<file path="src/rtl/slow_link_transmitter.sv">
// SlowLink transmit end: frames parallel words as SYNC + DATA + even PARITY NRZ bits,
// drives a mid-bit rising bit clock, and fills gaps with an alternating idle pattern.
module slow_link_transmitter #(
  parameter int unsigned DATA_WIDTH  = 16,
  parameter int unsigned HALF_PERIOD = 4,
  parameter logic [7:0]  SYNC_WORD   = 8'hD5
) (
  input  logic                  clk,
  input  logic                  rst_n,
  input  logic [DATA_WIDTH-1:0] tx_data,
  input  logic                  tx_valid,
  output logic                  tx_ready,
  output logic                  dout,
  output logic                  bit_clk,
  output logic                  busy
);

  localparam int unsigned CntW     = $clog2(2 * HALF_PERIOD);
  localparam int unsigned DataCntW = $clog2(DATA_WIDTH);

  localparam logic [CntW-1:0]     CntMax  = CntW'(2 * HALF_PERIOD - 1);
  localparam logic [CntW-1:0]     HalfCnt = CntW'(HALF_PERIOD);
  localparam logic [DataCntW-1:0] LastIdx = DataCntW'(DATA_WIDTH - 1);

  typedef enum logic [1:0] {StIdle, StSync, StData, StParity} state_e;

  state_e                state_q, state_d;
  logic [CntW-1:0]       cnt_q, cnt_d;
  logic                  bit_clk_q, bit_clk_d;
  logic                  dout_q, dout_d;
  logic                  busy_q, busy_d;
  logic [DATA_WIDTH-1:0] hold_q, hold_d;
  logic                  hold_valid_q, hold_valid_d;
  logic [DATA_WIDTH-1:0] shift_q, shift_d;
  logic                  parity_q, parity_d;
  logic                  idle_bit_q, idle_bit_d;
  logic [2:0]            sync_idx_q, sync_idx_d;
  logic [DataCntW-1:0]   data_cnt_q, data_cnt_d;

  logic boundary;
  logic accept;
  logic start_frame;
  logic emit_idle;

  assign boundary = (cnt_q == CntMax);
  assign accept   = tx_valid & ~hold_valid_q;

  // Bit timer and bit clock; bit_clk is high for the second half of each bit.
  always_comb begin
    cnt_d     = boundary ? '0 : cnt_q + CntW'(1);
    bit_clk_d = (cnt_d >= HalfCnt);
  end

  // Holding register handshake and framing FSM; line state only moves on a boundary.
  always_comb begin
    state_d      = state_q;
    dout_d       = dout_q;
    busy_d       = busy_q;
    hold_d       = hold_q;
    hold_valid_d = hold_valid_q;
    shift_d      = shift_q;
    parity_d     = parity_q;
    idle_bit_d   = idle_bit_q;
    sync_idx_d   = sync_idx_q;
    data_cnt_d   = data_cnt_q;
    start_frame  = 1'b0;
    emit_idle    = 1'b0;

    if (accept) begin
      hold_d       = tx_data;
      hold_valid_d = 1'b1;
    end

    if (boundary) begin
      unique case (state_q)
        StIdle: begin
          if (hold_valid_q) start_frame = 1'b1;
          else              emit_idle   = 1'b1;
        end
        StSync: begin
          // sync_idx_q is the marker bit currently on the line
          if (sync_idx_q == 3'd0) begin
            state_d    = StData;
            dout_d     = shift_q[DATA_WIDTH-1];
            parity_d   = parity_q ^ shift_q[DATA_WIDTH-1];
            shift_d    = shift_q << 1;
            data_cnt_d = LastIdx;
          end else begin
            sync_idx_d = sync_idx_q - 3'd1;
            dout_d     = SYNC_WORD[sync_idx_d];
          end
        end
        StData: begin
          // data_cnt_q counts payload bits still to be sent
          if (data_cnt_q == '0) begin
            state_d = StParity;
            dout_d  = parity_q;
          end else begin
            dout_d     = shift_q[DATA_WIDTH-1];
            parity_d   = parity_q ^ shift_q[DATA_WIDTH-1];
            shift_d    = shift_q << 1;
            data_cnt_d = data_cnt_q - DataCntW'(1);
          end
        end
        StParity: begin
          if (hold_valid_q) begin
            start_frame = 1'b1;
          end else begin
            state_d   = StIdle;
            busy_d    = 1'b0;
            emit_idle = 1'b1;
          end
        end
        default: state_d = StIdle;
      endcase

      if (start_frame) begin
        state_d      = StSync;
        shift_d      = hold_q;
        hold_valid_d = 1'b0;
        dout_d       = SYNC_WORD[7];
        busy_d       = 1'b1;
        parity_d     = 1'b0;
        sync_idx_d   = 3'd7;
      end

      // Idle pattern continues from where the last gap left off
      if (emit_idle) begin
        dout_d     = idle_bit_q;
        idle_bit_d = ~idle_bit_q;
      end
    end
  end

  // State registers; reset aborts any frame and drops the held word.
  always_ff @(posedge clk or negedge rst_n) begin
    if (!rst_n) begin
      state_q      <= StIdle;
      cnt_q        <= '0;
      bit_clk_q    <= 1'b0;
      dout_q       <= 1'b0;
      busy_q       <= 1'b0;
      hold_q       <= '0;
      hold_valid_q <= 1'b0;
      shift_q      <= '0;
      parity_q     <= 1'b0;
      idle_bit_q   <= 1'b1;
      sync_idx_q   <= '0;
      data_cnt_q   <= '0;
    end else begin
      state_q      <= state_d;
      cnt_q        <= cnt_d;
      bit_clk_q    <= bit_clk_d;
      dout_q       <= dout_d;
      busy_q       <= busy_d;
      hold_q       <= hold_d;
      hold_valid_q <= hold_valid_d;
      shift_q      <= shift_d;
      parity_q     <= parity_d;
      idle_bit_q   <= idle_bit_d;
      sync_idx_q   <= sync_idx_d;
      data_cnt_q   <= data_cnt_d;
    end
  end

  assign tx_ready = ~hold_valid_q;
  assign dout     = dout_q;
  assign bit_clk  = bit_clk_q;
  assign busy     = busy_q;

endmodule

</file>
<file path="config.mk">
export PLATFORM = ihp-sg13g2
export DESIGN_NAME = slow_link_transmitter
export DESIGN_NICKNAME = d
export VERILOG_FILES = /design/src/rtl/slow_link_transmitter.sv
export SDC_FILE = /design/constraint.sdc
export NUM_CORES = 1
export LEC_CHECK = 0
export ABC_AREA = 1
export BUFFER_PORTS_ARGS = -buffer_cell sg13g2_buf_2
export CAP_MARGIN = 20
export CORE_MARGIN = 25
export CORE_UTILIZATION = 36
export CTS_CLUSTER_SIZE = 5
export DETAILED_ROUTE_END_ITERATION = 8
export GPL_TIMING_DRIVEN = 0
export HOLD_SLACK_MARGIN = 0.1
export PLACE_DENSITY_LB_ADDON = 0.25
export SYNTH_ARGS = -nofsm -noshare
export SYNTH_HDL_FRONTEND = slang
export SYNTH_SLANG_ARGS = --single-unit
</file>
<file path="constraint.sdc">
create_clock -name clk -period 1.4 [get_ports clk]
set_clock_uncertainty 0.15 [all_clocks]
set_input_delay 0.07 -clock clk [delete_from_list [all_inputs] [get_ports clk]]
set_output_delay 0.07 -clock clk [all_outputs]
set_load 0.02 [all_outputs]
</file>
==> results.tsv, run 1 <==
stage	metric	value	unit
place	portBuffers	22	
timing	fanout_violations	0	
critical_path	path_buf_inv	3	
critical_path	cpMostUsedCell	nand2_2	
drt	drtIter0Drc	94	
synthesis	synth_commonest_cells	dfrbpq_1 (49), o21ai_1 (42), nand2_1 (40)	
pwr	peakVddDrop	0.00602	V
clock_tree	cts.clk_slew.worst_paths	0.05	ns
floorplan	rows	27	
pwr	swShare	14.0	%
clock_tree	tritoncts	done	
pwr	p_sw	0.000410	W
synthesis	synth-seq-area-share	58.8	%
global_routing	grtUsageTotal	4.06	%
pwr	pwr-share-seq	72.7	%
floorplan	die-height	156	um
critical_path	cp_slowest_cell	dfrbpq_1	
timing	worst_slew_pin_slew	0.247	ns
global_routing	grt_first_pass_wirelength	10900	um
clock_tree	clockBufferDepth	2	
outcome	status	complete, no violations	
synthesis	ys_ff_latch	49	
drt	routedWlPerCell	22.3	um
pwr	combPwrFrac	8.2	%
timing	max-slew-margin-rel	90.2	%
finish	fin_nets	318	
synthesis	ys_types	22	
timing	period_share	94.1	%
floorplan	ios	23	
timing	setup_viol	0	
worst_hold_path	min_to	idle_bit_q	
finish	final_area	4960	um^2
global_routing	grt_pass1_vias	1779	
drt	dr.pass1.iters	4	
drt	ant_nets	0	
synthesis	synthCells	225	
clock_tree	insertion_delay	0.23	ns
global_routing	use_metal3	6.97	%
clock_tree	clock-sinks	49	
finish	regArea	2400	um^2
critical_path	reg2reg_to	shift_q[3]	
pwr	powerDensity	589	nW/um^2
global_routing	top_usage_layer	Metal2	
floorplan	num_tap_cells	0	
global_routing	metal4_usage	0	%
timing	finalCriticalPeriod	1.32	ns
floorplan	fp.coreArea	10800	um^2
finish	nFillCells	639	
global_routing	antenna_found_initial	0	
flow_run	maxCapViolations	0	
finish	multi_input_area	1480	um^2
worst_hold_path	holdPathStages	1	
worst_hold_path	hold_path_class	reg -> reg	
critical_path	crit_family	simple AND/OR/NAND/NOR gates	
floorplan	initial_core_util	37.9	%
pwr	p_int	0.00251	W
timing	rsz0062_at_grt	true	
global_routing	grtUsagemetal2	9.54	%
pwr	p_leak	391	nW
critical_path	cp_cell_sequence	inv_1 -> nand2_1 -> nand2_2 -> nor2_2 -> nor2_1 -> nand2_2 -> buf_4 -> buf_2 -> o21ai_1	
finish	num_antenna_cells	0	
synthesis	yosysMostFrequentCell	dfrbpq_1	
critical_path	timing.rr.start	state_q[1]	
critical_path	rrSetupSlack	0.08	ns
clock_tree	h-tree-depth	3	
critical_path	critPathArrivalTime	1.26	ns
critical_path	critPathMaxStageDelay	0.19	ns
place	gp_congestion	0.466	
critical_path	cp.required	1.34	ns
place	dpl_cell_area	4410	um^2
synthesis	syn-num-nets	244	
clock_tree	cts-root-buf	buf_4	
synthesis	syn_area	4080	um^2
floorplan	dieArea	24500	um^2
drt	via_per_inst	5.44	
timing	final-hold-violation-count	0	
synthesis	ys_warn_count	1	
drt	vias	1655	
timing	max_freq	759	MHz
synthesis	yosys-top-cells-area	dfrbpq_1 (59%), o21ai_1 (9.3%), nand2_1 (7.1%)	
critical_path	path_depth	9	
global_routing	grt_overflow_total	0	
finish	area_delta_synth_final	21.5	%
synthesis	yosysTopAreaCellShare	58.8	%
synthesis	synth-main-ff-cell	dfrbpq_1	
clock_tree	numCtsBuffers	9	
finish	drive_gt1_share	20.7	%
critical_path	critPathMaxFanout	8	
drt	drc	0	
synthesis	yosysTopAreaCell	dfrbpq_1	
place	dp_hpwl	4970	um
floorplan	die_w	156	um
pwr	total_power	0.00292	W
global_routing	grt_max_degree	9	
drt	wl	6790	um
critical_path	r2r_cells	9	
worst_hold_path	min_from	idle_bit_q	
critical_path	end_kind	register	
pwr	clockPowerShare	19.1	%
critical_path	start_kind	register	
critical_path	criticalPathCategory	reg -> reg	
synthesis	syn_avg_cell_area	18.1	um^2
timing	final_max_slew_viol_count	0	
## cell families (layout without fill, tap and decap cells)
family                    after synthesis  after routing  share of synthesized area [%]
xor gates and xnor gates                4              4                           1.42
AOI/OAI and AO/OA                      48             48                           10.7
and+or+nand+nor                        84             84                           17.0
buffers and inverters                  25            104                           5.38
DFF                                    49             49                           58.8
muxes                                  15             15                           6.67
## cell usage in the layout (no fill, tap or decap), drive strengths merged
| cell type | netlist | layout |
|---|---|---|
| mux2 | 15 | 15 |
| xnor2 | 2 | 2 |
| buf | 8 | 62 |
| nor2 | 13 | 13 |
| o21ai | 42 | 42 |
| inv | 17 | 24 |
| dlygate4sd3 | 0 | 18 |
| dfrbpq | 49 | 49 |
| xor2 | 2 | 2 |
| and3 | 1 | 1 |
| nor2b | 3 | 3 |
| nand3 | 5 | 5 |
| nand2 | 46 | 46 |
| nand2b | 15 | 15 |
| a22oi | 1 | 1 |
| nor3 | 1 | 1 |
| a21oi | 5 | 5 |
## per-stage QoR
step                std cells  setup TNS (ns)  utilization, %  hold WS [ns]  worst slack, ns
finish                    304               0            46.0         0.132           0.0822
global route              304          -0.230            46.0         0.144          -0.0656
CTS                       301               0            45.5         0.136           0.0184
detailed placement        264           -1.22            40.9         0.101           -0.152
global placement          247               0            39.7        0.0990            0.147
floorplan                 225               0               -        0.0170            0.273
## repair_timing
item,in CTS,in global routing
hold buffers,18,0
resized for setup,5,7
endpoints found under the setup margin,22,26
setup buffers,3,3
endpoints found under the hold margin,17,0
pin swaps,2,2
cloned,0,0
## flip-flops by register name (all words and copies together), names as in the netlist
signal and count:
state_q 2, dout 1, bit_clk 1, sync_idx_q 3, data_cnt_q 4, hold_valid_q 1
hold_q 16, shift_q 16, idle_bit_q 1, busy 1, cnt_q 2, parity_q 1
## power groups by stage
| stage | Clock, W | Sequential, W | Combinational (W) |
|---|---|---|---|
| CTS | 0.000575 | 0.00213 | 0.000239 |
| finish | 0.000558 | 0.00212 | 0.000238 |
| detailed placement | 0 | 0.00215 | 0.000198 |
| global route | 0.000633 | 0.00214 | 0.000257 |
| global placement | 0 | 0.00215 | 0.000188 |
| floorplan | 0 | 0.00213 | 0.000146 |
## metal layers
| metal | share of wire [%] | wire length, um | vias up |
|---|---|---|---|
| Metal2 | 54 | 3700 | 717 |
| Metal5 | 0 | 0 | - |
| Metal3 | 45 | 3080 | 6 |
| Metal4 | 0.19 | 13 | 0 |
| Metal1 | - | - | 932 |
## cell type report
class / count / area share [%]
inverter: 17 / 1.94
clock inverter: 7 / 0.768
clock buffer: 9 / 2.63
timing repair buffer: 63 / 14.0
multi-input combinational: 151 / 29.7
sequential: 49 / 48.4
buffer: 8 / 2.49
## worst max path at each step
stage                       startpoint     endpoint
after floorplan                bit_clk  shift_q[14]
after global placement      state_q[1]   shift_q[4]
after detailed placement  hold_valid_q   hold_q[13]
after CTS                   state_q[1]  shift_q[11]
after global routing        state_q[1]   shift_q[3]
final                       state_q[1]   shift_q[3]
Power figures use the tool's default switching activity.
==> inputs of run 2 (changes only) <==
--- a/config.mk
+++ b/config.mk
@@ -12,7 +12,6 @@
 export CORE_UTILIZATION = 36
 export CTS_CLUSTER_SIZE = 5
 export DETAILED_ROUTE_END_ITERATION = 8
-export GPL_TIMING_DRIVEN = 0
 export HOLD_SLACK_MARGIN = 0.1
 export PLACE_DENSITY_LB_ADDON = 0.25
 export SYNTH_ARGS = -nofsm -noshare
==> run 2 against run 1 <==
Against the previous run: non-clock buffer count decreased by 6; worst hold slack about the same; sequential power about the same; sequential cell count unchanged; die area unchanged; clock power increased by 0.7%; critical path type unchanged; first-iteration DRC count decreased by 43%; global-route usage decreased by 0.39 points; maximum frequency increased by 4.9%.
==> results.tsv, run 2 (synthesis results as in run 1) <==
stage	metric	value	unit
outcome	status	complete, no violations	
worst_hold_path	min_to	cnt_q[0]	
global_routing	grt_first_pass_wirelength	10000	um
pwr	combPwrFrac	7.9	%
clock_tree	cts.clk_slew.worst_paths	0.05	ns
drt	via_per_inst	5.45	
place	gp_congestion	0.467	
critical_path	critPathArrivalTime	1.21	ns
critical_path	reg2reg_to	shift_q[4]	
clock_tree	h-tree-depth	3	
worst_hold_path	hold_path_class	reg -> reg	
worst_hold_path	holdPathStages	1	
critical_path	timing.rr.start	data_cnt_q[0]	
timing	worst_slew_pin_slew	0.262	ns
critical_path	r2r_cells	9	
pwr	clockPowerShare	19.3	%
global_routing	antenna_found_initial	0	
floorplan	initial_core_util	37.9	%
global_routing	grt_overflow_total	0	
finish	area_delta_synth_final	19.1	%
drt	ant_nets	0	
place	portBuffers	22	
clock_tree	cts_resized	0	
pwr	swShare	14.2	%
critical_path	criticalPathCategory	reg -> reg	
critical_path	cpMostUsedCell	nor2_1	
finish	fin_nets	312	
finish	nFillCells	641	
pwr	pwr-share-seq	72.8	%
drt	drtIter0Drc	54	
timing	period_share	89.7	%
critical_path	critPathMaxFanout	8	
critical_path	end_kind	register	
critical_path	cp.required	1.35	ns
critical_path	cp_slowest_cell	dfrbpq_1	
global_routing	grt_pass1_vias	1731	
critical_path	cp_cell_sequence	nor2_2 -> nand3_1 -> nor2_1 -> nor2_1 -> nand2_2 -> buf_8 -> buf_1 -> nand2_1 -> o21ai_1	
pwr	peakVddDrop	0.00674	V
pwr	total_power	0.00291	W
drt	drc	0	
critical_path	rrSetupSlack	0.14	ns
timing	final-hold-violation-count	0	
timing	rsz0062_at_grt	false	
timing	final_max_slew_viol_count	0	
finish	reg.largest.list	hold_q (16), shift_q (16), data_cnt_q (4)	
drt	dr.pass1.iters	4	
timing	max_freq	796	MHz
critical_path	start_kind	register	
floorplan	num_tap_cells	0	
clock_tree	clockBufferDepth	2	
timing	fin_setup_tns	0	ns
finish	final_common_cell	dfrbpq_1	
floorplan	fp.coreArea	10800	um^2
floorplan	dieArea	24500	um^2
flow_run	maxCapViolations	0	
critical_path	critPathMaxStageDelay	0.21	ns
clock_tree	cts-root-buf	buf_4	
timing	max-slew-margin-rel	89.6	%
finish	final_area	4860	um^2
floorplan	rows	27	
floorplan	die_w	156	um
pwr	p_int	0.00250	W
global_routing	grt_max_degree	9	
clock_tree	numCtsBuffers	9	
clock_tree	clock-sinks	49	
drt	routedWlPerCell	20.7	um
finish	drive_gt1_share	17.1	%
pwr	p_leak	397	nW
pwr	powerDensity	600	nW/um^2
floorplan	die-height	156	um
timing	fanout_violations	0	
global_routing	grtUsageTotal	3.67	%
finish	num_antenna_cells	0	
drt	wl	6170	um
worst_hold_path	min_from	cnt_q[0]	
pwr	p_sw	0.000413	W
place	dp_hpwl	4500	um
place	dpl_cell_area	4390	um^2
clock_tree	insertion_delay	0.23	ns
timing	setup_viol	0	
clock_tree	tritoncts	done	
timing	finalCriticalPeriod	1.26	ns
drt	vias	1624	
floorplan	ios	23	
finish	mostFrequentLayoutCells	dfrbpq_1 (49), o21ai_1 (42), nand2_1 (40), buf_2 (27), inv_1 (22)	
run 2: changes by cell type in the layout (fill, tap and decap cells not counted), sizes merged:
| cell | delta |
|---|---|
| buf | -6 |
run 2: power by group through the flow:
stage / sequential [W] / clock [W] / combinational (W)
after floorplan: 0.00213 / 0 / 0.000146
after global placement: 0.00215 / 0 / 0.000197
after detailed placement: 0.00215 / 0 / 0.000200
after CTS: 0.00212 / 0.000587 / 0.000232
after global routing: 0.00214 / 0.000639 / 0.000248
final: 0.00212 / 0.000562 / 0.000231
run 2: cell type report:
type	count	area, um^2	share of cell area, %
repair buffers	65	733	15.1
clock buffers	9	131	2.69
flip-flops and latches	49	2400	49.4
multi-input cells	151	1460	30.1
inverters	17	96.2	1.98
clock inverters	7	38.1	0.784
run 2: routing by layer:
metal   routed length [um]  vias up  part of all wire, %  global-route usage, %
Metal2                3260      702                   53                   8.60
Metal4                  34        0                 0.55                      0
Metal1                   -      916                    -                      -
Metal3                2880        6                   47                   6.32
Metal5                   0        -                    0                      0
run 2: worst max-delay path by stage:
stage                  start           to  slack [ns]  depth (start not counted)
2_1_floorplan        bit_clk  shift_q[14]        0.27                          6
3_3_place_gp        cnt_q[0]  shift_q[11]        0.11                          8
3_5_place_dp        cnt_q[0]   shift_q[6]        0.13                          8
4_1_cts             cnt_q[0]  shift_q[11]        0.09                          8
5_1_grt           state_q[1]  shift_q[11]       0.006                         10
6_report       data_cnt_q[0]   shift_q[4]        0.14                          9
run 2: repair_timing:
item | CTS | global route
endpoints found under the setup margin | 0 | 2
setup buffers | 0 | 1
endpoints found under the hold margin | 26 | 0
hold buffers | 18 | 0
run 2: metrics by stage:
stage | hold WS, ns | setup WS (ns) | util [%] | instances
global route | 0.152 | 0.00561 | 45.1 | 298
finish | 0.133 | 0.144 | 45.1 | 298
CTS | 0.137 | 0.0931 | 45.0 | 297
global placement | 0.101 | 0.109 | 40.7 | 263
floorplan | 0.0170 | 0.273 | - | 225
detailed placement | 0.101 | 0.126 | 40.7 | 263
run 2: critical path: cells and delay by family (launching register included):
family | cells | cell delay [ns]
simple gates | 6 | 0.51
compound gates | 1 | 0.05
buf+inv | 2 | 0.20
flops | 1 | 0.21
==> inputs of run 3 (changes only) <==
--- a/config.mk
+++ b/config.mk
@@ -13,7 +13,7 @@
 export CTS_CLUSTER_SIZE = 5
 export DETAILED_ROUTE_END_ITERATION = 8
 export HOLD_SLACK_MARGIN = 0.1
-export PLACE_DENSITY_LB_ADDON = 0.25
+export PLACE_DENSITY = 0.61
 export SYNTH_ARGS = -nofsm -noshare
 export SYNTH_HDL_FRONTEND = slang
 export SYNTH_SLANG_ARGS = --single-unit
==> run 3 against run 2 <==
Against the previous run: combinational power rose by 3%; count of clock-buffer cells in the layout did not move; worst hold slack got worse by 0.00064 ns; via count fell by 0.55%; clock power fell by 1%; maximum frequency fell by 2.1%; utilization fell by 0.45 points; total power barely moved; die area did not move; critical endpoint is now hold_q[4]; largest cell class unchanged; largest power group unchanged.
==> results.tsv, run 3 (synthesis results as in run 1) <==
stage	metric	value	unit
outcome	status	complete, no violations	
floorplan	dieArea	24500	um^2
pwr	swShare	14.0	%
timing	rsz0062_at_grt	false	
floorplan	rows	27	
finish	final_common_cell	dfrbpq_1	
worst_hold_path	hold_path_class	reg -> reg	
clock_tree	clock-sinks	49	
floorplan	fp.coreArea	10800	um^2
critical_path	start_kind	register	
clock_tree	cts.clk_slew.worst_paths	0.05	ns
timing	final_max_slew_viol_count	0	
floorplan	die_w	156	um
finish	area_delta_synth_final	17.9	%
worst_hold_path	holdPathStages	1	
clock_tree	clockBufferDepth	2	
drt	via_per_inst	5.44	
clock_tree	cts-root-buf	buf_4	
worst_hold_path	min_from	idle_bit_q	
timing	setup_viol	0	
floorplan	die-height	156	um
flow_run	maxCapViolations	0	
global_routing	use_metal3	6.35	%
floorplan	num_tap_cells	0	
finish	reg.largest.list	hold_q (16), shift_q (16), data_cnt_q (4)	
pwr	powerDensity	606	nW/um^2
critical_path	criticalPathCategory	reg -> reg	
critical_path	critPathMaxFanout	4	
place	portBuffers	22	
drt	routedWlPerCell	21.0	um
finish	fin_nets	311	
global_routing	grt_pass1_vias	1766	
timing	max-slew-margin-rel	90.9	%
pwr	clockPowerShare	19.1	%
timing	fanout_violations	0	
pwr	combPwrFrac	8.1	%
critical_path	cp.required	1.37	ns
timing	period_share	91.6	%
critical_path	end_kind	register	
global_routing	grt_max_degree	9	
timing	max_freq	780	MHz
pwr	p_sw	0.000407	W
timing	worst_slew_pin_slew	0.228	ns
drt	dr.pass1.iters	4	
drt	wl	6230	um
floorplan	initial_core_util	37.9	%
drt	vias	1615	
global_routing	metal4_usage	0	%
critical_path	reg2reg_to	hold_q[4]	
timing	finalCriticalPeriod	1.28	ns
global_routing	top_usage_layer	Metal2	
global_routing	grtUsageTotal	3.80	%
place	dp_hpwl	4600	um
finish	num_antenna_cells	0	
drt	drtIter0Drc	77	
clock_tree	h-tree-depth	3	
critical_path	timing.rr.start	hold_valid_q	
pwr	peakVddDrop	0.00635	V
global_routing	grt_overflow_total	0	
finish	final_util	44.6	%
floorplan	ios	23	
critical_path	r2r_cells	4	
timing	final-hold-violation-count	0	
global_routing	antenna_found_initial	0	
global_routing	grtUsagemetal2	9.16	%
critical_path	rrSetupSlack	0.12	ns
place	gp_congestion	0.473	
worst_hold_path	min_to	idle_bit_q	
pwr	total_power	0.00292	W
clock_tree	tritoncts	done	
finish	nFillCells	665	
critical_path	critPathArrivalTime	1.25	ns
global_routing	grt_first_pass_wirelength	10300	um
pwr	p_leak	395	nW
drt	ant_nets	0	
pwr	pwr-share-seq	72.8	%
clock_tree	numCtsBuffers	9	
timing	fin_setup_tns	0	ns
finish	drive_gt1_share	17.2	%
drt	drc	0	
clock_tree	insertion_delay	0.23	ns
finish	mostFrequentLayoutCells	dfrbpq_1 (49), o21ai_1 (42), nand2_1 (40), buf_2 (29), inv_1 (22)	
pwr	p_int	0.00251	W
[run 3: cell count changes in the layout (fill, tap and decap cells not counted), sizes merged]
cell and change:
buf -1
[run 3: power by group through the flow]
stage | Clock, W | Combinational [W] | Sequential (W)
2_1_floorplan | 0 | 0.000146 | 0.00213
3_3_place_gp | 0 | 0.000194 | 0.00215
3_5_place_dp | 0 | 0.000198 | 0.00215
4_1_cts | 0.000575 | 0.000239 | 0.00213
5_1_grt | 0.000635 | 0.000254 | 0.00214
6_report | 0.000556 | 0.000237 | 0.00212
[run 3: metrics by stage]
step | hold slack (ns) | worst slack (ns) | instance area [um^2] | std cells
2_1_floorplan | 0.0170 | 0.273 | 4080 | 225
3_3_place_gp | 0.0999 | 0.139 | 4330 | 261
3_5_place_dp | 0.105 | 0.133 | 4330 | 261
4_1_cts | 0.136 | 0.0960 | 4790 | 295
5_1_grt | 0.153 | 0.0127 | 4810 | 297
6_report | 0.132 | 0.117 | 4810 | 297
[run 3: how the worst max path moves through the flow]
| stage | endpoint | depth (start not counted) | startpoint |
|---|---|---|---|
| 5_1_grt | shift_q[5] | 8 | state_q[1] |
| 6_report | hold_q[4] | 4 | hold_valid_q |
| 3_5_place_dp | shift_q[13] | 7 | cnt_q[0] |
| 2_1_floorplan | shift_q[14] | 6 | bit_clk |
| 4_1_cts | shift_q[3] | 7 | cnt_q[0] |
| 3_3_place_gp | shift_q[2] | 7 | cnt_q[0] |
[run 3: repair_timing]
action,in CTS,in global routing
setup buffers,0,2
setup endpoints to repair,0,7
resized for setup,0,1
endpoints found under the hold margin,21,0
hold buffers,18,0
[run 3: layout make-up]
type	instances	area, um^2	share of cell area, %
Inverter	17	96.2	2.00
Sequential cell	49	2400	49.9
Clock inverter	7	38.1	0.792
Clock buffer	9	131	2.71
Timing Repair Buffer	64	680	14.1
Multi-Input combinational cell	151	1470	30.5
[run 3: critical path, stage by stage, from the launching register on]
cell and delay (ns):
dfrbpq_1 0.19, inv_1 0.09, nand2_1 0.20, mux2_1 0.17, dlygate4sd3_1 0.37
[run 3: routing by layer]
| metal | share of wire, % | up-vias | routed length [um] |
|---|---|---|---|
| Metal5 | 0 | - | 0 |
| Metal4 | 0.56 | 0 | 35 |
| Metal3 | 44 | 16 | 2760 |
| Metal2 | 55 | 678 | 3430 |
| Metal1 | - | 921 | - |
